$ cat src/rtl/genetic_pkg.sv
// genetic_pkg: shared types and constants for the evolvable logic-element array.
//   LE_CFG_W / FUNC_W / SEL_W : width of one element configuration and its fields
//   NUM_INPUTS_DEF            : default size of the input bus each element selects from
//   func_e                    : element function codes
//   le_cfg_t                  : one element configuration {ins_b, ins_a, func}
//   sel_out_of_range()        : true when an input select addresses a nonexistent input
package genetic_pkg;

  localparam int LE_CFG_W       = 13;
  localparam int FUNC_W         = 3;
  localparam int SEL_W          = 5;
  localparam int NUM_INPUTS_DEF = 26;

  typedef enum logic [FUNC_W-1:0] {
    AND  = 3'd0,
    OR   = 3'd1,
    NOT  = 3'd2,
    XOR  = 3'd3,
    XNOR = 3'd4,
    NAND = 3'd5,
    NOR  = 3'd6,
    BUF  = 3'd7
  } func_e;

  typedef struct packed {
    logic [SEL_W-1:0] ins_b;
    logic [SEL_W-1:0] ins_a;
    func_e            func;
  } le_cfg_t;

  function automatic logic sel_out_of_range(input logic [SEL_W-1:0] sel, input int num_inputs);
    return int'(sel) >= num_inputs;
  endfunction

endpackage

$ cat src/rtl/genome_loader_if.sv
// genome_loader_if: byte-stream valid/ready channel carrying the chromosome.
//   in_data  : chromosome byte        (master -> slave)
//   in_valid : in_data valid          (master -> slave)
//   in_ready : slave accepts this cycle (slave -> master)
interface genome_loader_if;
  logic [7:0] in_data;
  logic       in_valid;
  logic       in_ready;

  modport master (output in_data, output in_valid, input in_ready);
  modport slave  (input in_data, input in_valid, output in_ready);
endinterface

$ cat src/rtl/genome_loader.sv
// genome_loader: unpacks a chromosome byte stream into per-element shadow
// configurations and atomically commits them to the live configuration.
//   clk, reset     : clock and synchronous active-high reset
//   bus            : genome_loader_if.slave byte stream (in_data/in_valid/in_ready)
//   abort          : drop the partial frame and return to IDLE
//   conf_func_all  : live function selects, element k at [3k+2:3k]
//   conf_ins_all   : live input selects, element k at [10k+9:10k]
//   busy           : frame in progress
//   load_done      : one-cycle pulse, commit performed
//   load_error     : one-cycle pulse, frame rejected
// Optional feature macro: GENOME_CHECKSUM_EN adds a trailing XOR checksum byte.
//
// state   | meaning
// --------+-----------------------------------------------------------
// IDLE    | waiting for first byte (byte A of element 0)
// LOAD_A  | expecting byte A of element idx
// LOAD_B  | expecting byte B of element idx
// CHECK   | expecting checksum byte (GENOME_CHECKSUM_EN only)
// COMMIT  | one cycle: copy shadow to live, or report rejection
module genome_loader
  import genetic_pkg::*;
#(
  parameter int NUM_LE     = 18,
  parameter int NUM_INPUTS = NUM_INPUTS_DEF
) (
  input  logic                     clk,
  input  logic                     reset,
  genome_loader_if.slave           bus,
  input  logic                     abort,
  output logic [FUNC_W*NUM_LE-1:0] conf_func_all,
  output logic [2*SEL_W*NUM_LE-1:0] conf_ins_all,
  output logic                     busy,
  output logic                     load_done,
  output logic                     load_error
);

  localparam int IDX_W = (NUM_LE > 1) ? $clog2(NUM_LE) : 1;
  localparam logic [IDX_W-1:0] LAST_IDX = IDX_W'(NUM_LE - 1);

`ifdef GENOME_CHECKSUM_EN
  typedef enum logic [2:0] {S_IDLE, S_LOAD_A, S_LOAD_B, S_CHECK, S_COMMIT} state_e;
  logic [7:0] csum_q, csum_d;
`else
  typedef enum logic [2:0] {S_IDLE, S_LOAD_A, S_LOAD_B, S_COMMIT} state_e;
`endif

  state_e           state_q, state_d;
  logic [IDX_W-1:0] idx_q, idx_d;
  logic             err_q, err_d;
  logic             done_q, done_d;
  logic             rej_q, rej_d;
  logic             xfer, wr_a, wr_b, commit_en;
  logic             range_a, range_b;

  // in_ready depends only on state; reset gating keeps it low while in reset.
  assign bus.in_ready = !reset && (state_q != S_COMMIT);
  assign xfer    = bus.in_valid && bus.in_ready && !abort;
  assign range_a = sel_out_of_range(bus.in_data[7:3], NUM_INPUTS);
  assign range_b = sel_out_of_range(bus.in_data[4:0], NUM_INPUTS);

  always_comb begin
    state_d   = state_q;
    idx_d     = idx_q;
    err_d     = err_q;
    done_d    = 1'b0;
    rej_d     = 1'b0;
    wr_a      = 1'b0;
    wr_b      = 1'b0;
    commit_en = 1'b0;
`ifdef GENOME_CHECKSUM_EN
    csum_d    = csum_q;
`endif
    case (state_q)
      S_IDLE: begin
        idx_d = '0;
        err_d = 1'b0;
`ifdef GENOME_CHECKSUM_EN
        csum_d = 8'h00;
`endif
        if (xfer) begin
          wr_a    = 1'b1;
          err_d   = range_a;
`ifdef GENOME_CHECKSUM_EN
          csum_d  = bus.in_data;
`endif
          state_d = S_LOAD_B;
        end
      end
      S_LOAD_A: begin
        if (xfer) begin
          wr_a    = 1'b1;
          err_d   = err_q | range_a;
`ifdef GENOME_CHECKSUM_EN
          csum_d  = csum_q ^ bus.in_data;
`endif
          state_d = S_LOAD_B;
        end
      end
      S_LOAD_B: begin
        if (xfer) begin
          wr_b  = 1'b1;
          err_d = err_q | range_b;
`ifdef GENOME_CHECKSUM_EN
          csum_d = csum_q ^ bus.in_data;
`endif
          if (idx_q == LAST_IDX) begin
`ifdef GENOME_CHECKSUM_EN
            state_d = S_CHECK;
`else
            state_d = S_COMMIT;
`endif
          end else begin
            idx_d   = idx_q + 1'b1;
            state_d = S_LOAD_A;
          end
        end
      end
`ifdef GENOME_CHECKSUM_EN
      S_CHECK: begin
        if (xfer) begin
          err_d   = err_q | (bus.in_data != csum_q);
          state_d = S_COMMIT;
        end
      end
`endif
      S_COMMIT: begin
        commit_en = !err_q;
        done_d    = !err_q;
        rej_d     = err_q;
        idx_d     = '0;
        state_d   = S_IDLE;
      end
      default: state_d = S_IDLE;
    endcase

    // Abort overrides everything, including a commit in flight.
    if (abort && (state_q != S_IDLE)) begin
      state_d   = S_IDLE;
      idx_d     = '0;
      err_d     = 1'b0;
      done_d    = 1'b0;
      rej_d     = 1'b0;
      commit_en = 1'b0;
`ifdef GENOME_CHECKSUM_EN
      csum_d    = 8'h00;
`endif
    end
  end

  always_ff @(posedge clk) begin
    if (reset) begin
      state_q <= S_IDLE;
      idx_q   <= '0;
      err_q   <= 1'b0;
      done_q  <= 1'b0;
      rej_q   <= 1'b0;
`ifdef GENOME_CHECKSUM_EN
      csum_q  <= 8'h00;
`endif
    end else begin
      state_q <= state_d;
      idx_q   <= idx_d;
      err_q   <= err_d;
      done_q  <= done_d;
      rej_q   <= rej_d;
`ifdef GENOME_CHECKSUM_EN
      csum_q  <= csum_d;
`endif
    end
  end

  assign busy       = (state_q != S_IDLE);
  assign load_done  = done_q;
  assign load_error = rej_q;

  for (genvar k = 0; k < NUM_LE; k++) begin : g_le
    localparam logic [IDX_W-1:0] K_IDX = IDX_W'(k);
    le_cfg_t shadow_q, shadow_d, live_q, live_d;

    always_comb begin
      shadow_d = shadow_q;
      live_d   = live_q;
      if (wr_a && (idx_q == K_IDX)) begin
        shadow_d.ins_a = bus.in_data[7:3];
        shadow_d.func  = func_e'(bus.in_data[2:0]);
      end
      if (wr_b && (idx_q == K_IDX)) begin
        shadow_d.ins_b = bus.in_data[4:0];
      end
      if (commit_en) begin
        live_d = shadow_q;
      end
    end

    always_ff @(posedge clk) begin
      if (reset) begin
        shadow_q <= '0;
        live_q   <= '0;
      end else begin
        shadow_q <= shadow_d;
        live_q   <= live_d;
      end
    end

    assign conf_func_all[FUNC_W*k +: FUNC_W]    = live_q.func;
    assign conf_ins_all[2*SEL_W*k +: 2*SEL_W]   = {live_q.ins_b, live_q.ins_a};
  end

endmodule

$ cat src/flat_wrapper.sv
// flat-port wrapper written by rule: the top's interface ports become plain ports
module genome_loader_flat import genetic_pkg::*;
#(
  parameter int NUM_LE     = 18,
  parameter int NUM_INPUTS = NUM_INPUTS_DEF
)
  (clk, reset, abort, conf_func_all, conf_ins_all, busy, load_done, load_error, bus_in_data, bus_in_valid, bus_in_ready);
  genome_loader_if bus_i ();
  input  logic clk;
  input  logic reset;
  input  logic abort;
  output logic [FUNC_W*NUM_LE-1:0] conf_func_all;
  output logic [2*SEL_W*NUM_LE-1:0] conf_ins_all;
  output logic busy;
  output logic load_done;
  output logic load_error;
  input wire logic [$bits(bus_i.in_data)-1:0] bus_in_data;
  input wire logic [$bits(bus_i.in_valid)-1:0] bus_in_valid;
  output wire logic [$bits(bus_i.in_ready)-1:0] bus_in_ready;
  assign bus_i.in_data = bus_in_data;
  assign bus_i.in_valid = bus_in_valid;
  assign bus_in_ready = bus_i.in_ready;
  genome_loader #(.NUM_LE(NUM_LE), .NUM_INPUTS(NUM_INPUTS)) u_core (.clk(clk), .reset(reset), .bus(bus_i), .abort(abort), .conf_func_all(conf_func_all), .conf_ins_all(conf_ins_all), .busy(busy), .load_done(load_done), .load_error(load_error));
endmodule
$ cat config.mk
export PLATFORM = asap7
export DESIGN_NAME = genome_loader_flat
export DESIGN_NICKNAME = d
export VERILOG_FILES = /design/src/rtl/genetic_pkg.sv /design/src/rtl/genome_loader_if.sv /design/src/rtl/genome_loader.sv /design/src/flat_wrapper.sv
export SDC_FILE = /design/constraint.sdc
export NUM_CORES = 1
export LEC_CHECK = 0
export BUFFER_PORTS_ARGS = -buffer_cell BUFx2_ASAP7_75t_R
export CAP_MARGIN = 20
export CORE_MARGIN = 1.2
export CORE_UTILIZATION = 25
export CORNER = WC
export CTS_BUF_LIST = BUFx8_ASAP7_75t_R
export CTS_CLUSTER_SIZE = 40
export DETAILED_ROUTE_END_ITERATION = 7
export PLACE_DENSITY = 0.49
export REMOVE_ABC_BUFFERS = 1
export SLEW_MARGIN = 40
export SYNTH_ARGS = -nofsm -noshare
export SYNTH_HDL_FRONTEND = slang
export SYNTH_SLANG_ARGS = --single-unit
$ cat constraint.sdc
# times in ps, capacitances in fF
create_clock -name clk -period 860 [get_ports clk]
set_clock_uncertainty 10 [all_clocks]
set_input_delay 86 -clock clk [delete_from_list [all_inputs] [get_ports clk]]
set_output_delay 86 -clock clk [all_outputs]
set_load 2 [all_outputs]
==> flow_summary.json, run 1 <==
{
  "status": "completed",
  "worstHoldPathType": "primary input to flip-flop",
  "slowest_delay_ps": 140,
  "wl_m4_um": 553,
  "whs_path_depth": 2,
  "peakVddDrop_v": 0.000946,
  "dpl_cell_area_um2": 304,
  "finalCoreUtilization": 0.251,
  "pre_cts_ws_ps": 275,
  "p_sw_frac": 0.220,
  "hpwl_mm": 5.05,
  "core_area_um2": 1300,
  "grt-ovfl-total": 0,
  "netlist_area_um2": 326,
  "drt_iter0_markers": 488,
  "rsz0062_at_grt": "false",
  "ys_seq_area_frac": 0.427,
  "p_leak_nw": 4670,
  "routedWlPerCell_um": 2.76,
  "start_util": 0.252,
  "io_pins": 250,
  "grt_max_degree": 102,
  "period_share": 0.683,
  "die_area_um2": 1480,
  "drt.antenna.violating_nets": 0,
  "highest_layer": "M5",
  "yosysTopAreaCell": "DFFHQNx1",
  "critPathSlowestCell": "DFFHQNx1",
  "drv_slew": 0,
  "hold_path.startpoint": "bus_in_data[6]",
  "insertedDiodeCount": 0,
  "cpMostUsedCell": "BUFx6f",
  "netSwitchingPower_mw": 0.220,
  "syn_inst": 2583,
  "fin_nets": 2411,
  "slew_headroom": 0.394,
  "fp.dieH_um": 38.5,
  "hold_viol_final": 0,
  "hold_end": "u_core.g_le[0].shadow_q[6]",
  "area_delta_synth_final_pct": -0.335,
  "ys_top_cells_by_count": "DFFHQNx1, OA211x2, INVx1",
  "worstPathCellList": "NOR2x2 > AND3x2 > BUFx6f > BUFx2 > BUFx6f > BUFx6f > NAND2x1 > OA211x2",
  "worst_slack_ps": 273,
  "max_freq_ghz": 1.70,
  "crit_path_end_kind": "flip-flop",
  "path_class": "flip-flop to flip-flop",
  "worst_pin_slew_ps": 194,
  "p_clk_frac": 0.447,
  "die_w_um": 38.5,
  "regArea_um2": 139,
  "r2r_slack_ps": 273,
  "ys.flop_type": "DFFHQNx1",
  "ys_types": 31,
  "numClockSinks": 478,
  "tritoncts": "done",
  "post-route-min-period_ps": 587,
  "multiInputGateArea_um2": 113,
  "syn_avg_cell_area_um2": 0.126,
  "cp.required_ps": 972,
  "cts_max_level": 3,
  "powerDensity_nw_per_um2": 3080,
  "drive_gt1_frac": 0.353,
  "p_int_mw": 0.776,
  "r2r_cells": 8,
  "clockRootBuffer": "BUFx8",
  "power_frac_seq": 0.522,
  "first_pass_iters": 4,
  "reg2reg_to": "u_core.conf_func_all[53]",
  "ys_seq_elements": 478,
  "stdcell_area_um2": 325,
  "synthArstFlopShare": 0,
  "m2Wirelength_mm": 3.29,
  "drt_drc_violations_left": 0,
  "finalPower_mw": 1.00,
  "vias": 19300,
  "pwr-share-comb": 0.031,
  "hold_ws_ps": 17.6,
  "rows": 133,
  "grt_pass1_vias": 17400,
  "track_usage": 0.0607,
  "insertion_delay_ps": 134,
  "cts_max_path_buffers": 3,
  "cp.arrival_ps": 699,
  "clkTransAtPathRegs_ps": 23,
  "gp_congestion": 0.528,
  "crit_fanout": 24,
  "wl_m3_mm": 3.53,
  "drv_cap": 0,
  "routed_via_density": 6.95,
  "timing.rr.start": "u_core.state_q[1]",
  "fillCellCount": 5686,
  "grt_pass1_wl_mm": 11.0,
  "startpoint_type": "flip-flop",
  "routed_wl_mm": 7.67,
  "setup_viol": 0,
  "port_buffers": 249,
  "cts_buffers": 67,
  "ys_warn_count": 1,
  "synth_most_common_cell": "DFFHQNx1",
  "synth_area_leaders": "DFFHQNx1, OA211x2, NAND2x1, BUFx2, AO21x1",
  "synth_top_area_frac": 0.427
}
-- layout by cell type (no fill, tap or decap), types with 3 or more instances in the layout --
| master | instances |
|---|---|
| INVx4 | 5 |
| NOR2x1 | 74 |
| BUFx8 | 78 |
| BUFx16f | 7 |
| AND5x2 | 4 |
| OR4x1 | 8 |
| DFFHQNx1 | 478 |
| AND2x2 | 11 |
| OR3x1 | 5 |
| AOI21x1 | 3 |
| BUFx12f | 7 |
| BUFx5 | 7 |
| NAND3x1 | 7 |
| OA21x2 | 8 |
| AO21x1 | 220 |
| AND4x1 | 43 |
| INVx2 | 7 |
| AND3x1 | 39 |
| BUFx6f | 27 |
| BUFx2 | 271 |
| OA211x2 | 403 |
| BUFx4 | 3 |
| BUFx3 | 13 |
| NAND2x1 | 279 |
| OR5x1 | 3 |
| INVx1 | 420 |
| INVx3 | 5 |
-- how the worst max path moves through the flow --
stage	from	end	slack, ps	cells after the start
floorplan	u_core.state_q[1]	u_core.conf_func_all[0]	-2049	3
global placement	u_core.state_q[0]	u_core.conf_ins_all[170]	273	6
detailed placement	reset	u_core.g_le[14].shadow_q[7]	275	9
CTS	u_core.state_q[1]	u_core.conf_func_all[53]	264	8
global route	u_core.state_q[1]	u_core.conf_ins_all[176]	248	8
finish	u_core.state_q[1]	u_core.conf_func_all[53]	273	8
-- per-stage QoR --
step	instances	TNS, ps
after floorplan	1993	-589148
after CTS	2757	0
after global placement	2615	0
final	2781	0
after detailed placement	2638	0
after global routing	2781	0
-- sequential cells by signal, indices dropped and copies added (netlist names) --
register              flops
u_core.conf_func_all     54
u_core.conf_ins_all     180
u_core.err_q              1
u_core.g_le.shadow_q    234
u_core.idx_q              5
u_core.load_done          1
u_core.load_error         1
u_core.state_q            2
-- power groups by stage --
stage | Sequential, mW | Clock [mW] | Combinational (mW)
2_1_floorplan | 0.540 | 0 | 0.0132
3_3_place_gp | 0.540 | 0 | 0.0267
3_5_place_dp | 0.540 | 0 | 0.0279
4_1_cts | 0.522 | 0.459 | 0.0280
5_1_grt | 0.522 | 0.479 | 0.0327
6_report | 0.523 | 0.448 | 0.0308
-- critical path: cells and delay by family (launching register included) --
family / cells / cell delay (ps)
flops: 1 / 140
compound gates: 1 / 52
simple gates: 3 / 137
buf+inv: 4 / 220
-- cells by family after synthesis --
family | Yosys count | share of synthesized area
xor gates and xnor gates | 1 | 0.000491
buffers and inverters | 987 | 0.228
and+or+nand+nor | 479 | 0.136
AOI/OAI and AO/OA | 638 | 0.209
DFF | 478 | 0.427
-- metal layers --
| layer | vias to the layer above | track usage |
|---|---|---|
| M7 | - | 0 |
| M6 | 0 | 0 |
| M5 | 0 | 0.0194 |
| M4 | 267 | 0.0212 |
| M3 | 757 | 0.116 |
| M2 | 10600 | 0.141 |
| M1 | 7665 | - |
-- repair_timing --
| action | CTS | global route |
|---|---|---|
| endpoints found under the hold margin | 1 | 3 |
| endpoints found under the setup margin | 0 | 0 |
| setup buffers | 0 | 0 |
| resized for setup | 0 | 0 |
| hold buffers | 1 | 1 |
-- cell type report --
cell class | count | share of cell area
well taps | 333 | 0.0299
repair buffers | 337 | 0.0933
inverters | 397 | 0.0537
clock inverters | 40 | 0.00650
multi-input cells | 1118 | 0.346
clock buffers | 78 | 0.0420
flip-flops and latches | 478 | 0.429
Note: power is estimated with default switching activity, not from simulation.
==> run 2, diff against run 1 <==
ABC_AREA = 1   (was unset)
PLACE_DENSITY = 0.51   (was 0.49)
clock period = 510 ps   (was 860 ps; I/O delays follow)
==> run 2 against run 1 <==
  * Combinational power rose by 140%
  * Sequential cell count did not move
  * Routed wire length fell by 3.5%
  * Die area fell by 5.6%
  * Count of clock-buffer cells in the layout fell by 2
  * Sequential power rose by 68%
  * Non-clock buffer count rose by 20
  * Total power rose by 69%
  * Synthesized cell count fell by 16%
  * Highest routed layer unchanged
==> flow_summary.json, run 2 <==
{
  "ys_seq_elements": 478,
  "slew_headroom": 0.427,
  "cts_max_path_buffers": 3,
  "fp.dieH_um": 37.4,
  "insertedDiodeCount": 0,
  "critPathSlowestCell": "DFFHQNx1",
  "ys_seq_area_frac": 0.454,
  "layout_commonest_cell": "DFFHQNx1",
  "clockRootBuffer": "BUFx8",
  "stdcell_area_um2": 346,
  "tritoncts": "done",
  "io_pins": 250,
  "synth_area_leaders": "DFFHQNx1, AOI211x1, AOI21x1, NOR2x1, AO21x1",
  "fin_nets": 2428,
  "cp.arrival_ps": 566,
  "die_w_um": 37.4,
  "p_sw_frac": 0.225,
  "track_usage": 0.0632,
  "start_util": 0.252,
  "synth_top_area_frac": 0.454,
  "port_buffers": 249,
  "postCtsSetupBuffers": 0,
  "synthArstFlopShare": 0,
  "max_freq_ghz": 2.10,
  "yosysTopAreaCell": "DFFHQNx1",
  "core_area_um2": 1220,
  "pre_cts_ws_ps": 39.1,
  "numClockSinks": 478,
  "routed_wl_mm": 7.40,
  "ys_types": 27,
  "startpoint_type": "flip-flop",
  "vias": 19300,
  "drive_gt1_frac": 0.217,
  "cp.required_ps": 600,
  "clkTransAtPathRegs_ps": 22,
  "cts_max_level": 3,
  "drt_drc_violations_left": 0,
  "drt.antenna.violating_nets": 0,
  "first_pass_iters": 4,
  "setup_viol": 0,
  "tns_ps": 0,
  "insertion_delay_ps": 132,
  "rows": 129,
  "worst_pin_slew_ps": 183,
  "grt-ovfl-total": 0,
  "path_class": "flip-flop to flip-flop",
  "hold_path.startpoint": "bus_in_data[2]",
  "worstHoldPathType": "primary input to flip-flop",
  "cp-startpoint": "u_core.state_q[1]",
  "crit_fanout": 42,
  "timing.rr.start": "u_core.state_q[1]",
  "p_leak_nw": 4290,
  "ys.flop_type": "DFFHQNx1",
  "p_int_mw": 1.30,
  "slowest_delay_ps": 116,
  "drt_iter0_markers": 342,
  "dpl_cell_area_um2": 328,
  "hpwl_mm": 5.25,
  "drv_slew": 0,
  "die_area_um2": 1400,
  "routed_via_density": 6.93,
  "rsz0062_at_grt": "false",
  "period_share": 0.935,
  "ys_warn_count": 1,
  "fillCellCount": 5293,
  "regMostFlops": "u_core.g_le.shadow_q",
  "layout_common_cells": "DFFHQNx1, BUFx2, INVx1",
  "p_clk_frac": 0.436,
  "routedWlPerCell_um": 2.66,
  "syn_avg_cell_area_um2": 0.142,
  "worstPathCellList": "NOR2x1 > AND3x2 > BUFx6f > BUFx6f > NOR2x1 > AOI211x1",
  "netSwitchingPower_mw": 0.381,
  "synth_most_common_cell": "DFFHQNx1",
  "pwr-share-comb": 0.044,
  "worst_slack_ps": 33.0,
  "gp_congestion": 0.526,
  "grt_max_degree": 72,
  "netlist_area_um2": 307,
  "grt_pass1_vias": 18700,
  "grt_pass1_wl_mm": 11.0,
  "syn_inst": 2168,
  "peakVddDrop_v": 0.00132,
  "area_delta_synth_final_pct": 12.9,
  "cts_buffers": 67,
  "power_frac_seq": 0.521,
  "status": "completed",
  "ys_top_cells_by_count": "DFFHQNx1, INVx1, NOR2x1",
  "crit_path_end_kind": "flip-flop",
  "post-route-min-period_ps": 477,
  "powerDensity_nw_per_um2": 4880,
  "hold_viol_final": 0,
  "largest_register_ffs": 234,
  "drv_cap": 0
}
run 2: cell types whose count changed after synthesis, moves of 64 or more:
cell,change
AOI211x1,+218
AOI21x1,+242
BUFx2,-202
BUFx3,-113
BUFx6f,-83
INVx1,-133
NAND2x1,-139
NOR2x1,+179
OA211x2,-402
OAI21x1,+64
run 2: power groups by stage:
stage | combinational [mW] | sequential [mW] | clock (mW)
2_1_floorplan | 0.0268 | 0.908 | 0
3_5_place_dp | 0.0689 | 0.909 | 0
4_1_cts | 0.0704 | 0.879 | 0.752
3_3_place_gp | 0.0665 | 0.908 | 0
5_1_grt | 0.0779 | 0.879 | 0.786
6_report | 0.0735 | 0.879 | 0.736
run 2: per-layer routing:
layer	share of wire	wire length (µm)	vias up	GRT usage
M7	0	0	-	0
M6	0	0	0	0
M5	0.029	218	0	0.0140
M4	0.068	502	227	0.0206
M3	0.47	3510	764	0.125
M2	0.43	3160	10700	0.149
M1	-	-	7615	-
run 2: worst max-delay path, delay by kind of cell (launching register included):
| family | cells | cell delay (ps) |
|---|---|---|
| AOI/OAI and AO/OA | 1 | 26 |
| buffers and inverters | 2 | 119 |
| and+or+nand+nor | 3 | 147 |
| DFF | 1 | 116 |
run 2: per-stage QoR:
stage / power [mW] / cells / hold WS [ps] / util
finish: 1.69 / 2783 / 16.8 / 0.284
floorplan: 0.935 / 1990 / 32.3 / -
global placement: 0.975 / 2640 / 72.8 / 0.268
detailed placement: 0.977 / 2646 / 73.2 / 0.269
global route: 1.74 / 2783 / 8.08 / 0.284
CTS: 1.70 / 2772 / 7.17 / 0.282
run 2: kinds of logic after synthesis:
family,Yosys count,synth area share
AO/OA/AOI/OAI,729,0.301
buffers and inverters,446,0.0902
flip-flops,478,0.454
AND/OR/NAND/NOR,515,0.155
run 2: cell type report:
cell class,count,area [µm²],share of cell area
flip-flops and latches,478,139,0.402
clock inverters,37,2.10,0.00606
multi-input cells,1244,140,0.404
well taps,323,9.42,0.0272
inverters,268,11.9,0.0343
clock buffers,76,13.3,0.0384
repair buffers,357,30.5,0.0881
run 2: final timing paths:
path / end / slack (ps) / depth (start not counted)
hold reg to reg: u_core.conf_ins_all[128] / 70 / 1
setup / recovery: u_core.conf_ins_all[3] / 33 / 6
setup reg to reg: u_core.conf_ins_all[3] / 33 / 6
hold / removal: u_core.g_le[17].shadow_q[2] / 17 / 4
run 2: timing repair:
| action | in CTS | in global routing |
|---|---|---|
| hold endpoints to repair | 41 | 1 |
| hold buffers | 13 | 1 |
| gates resized for setup | 0 | 0 |
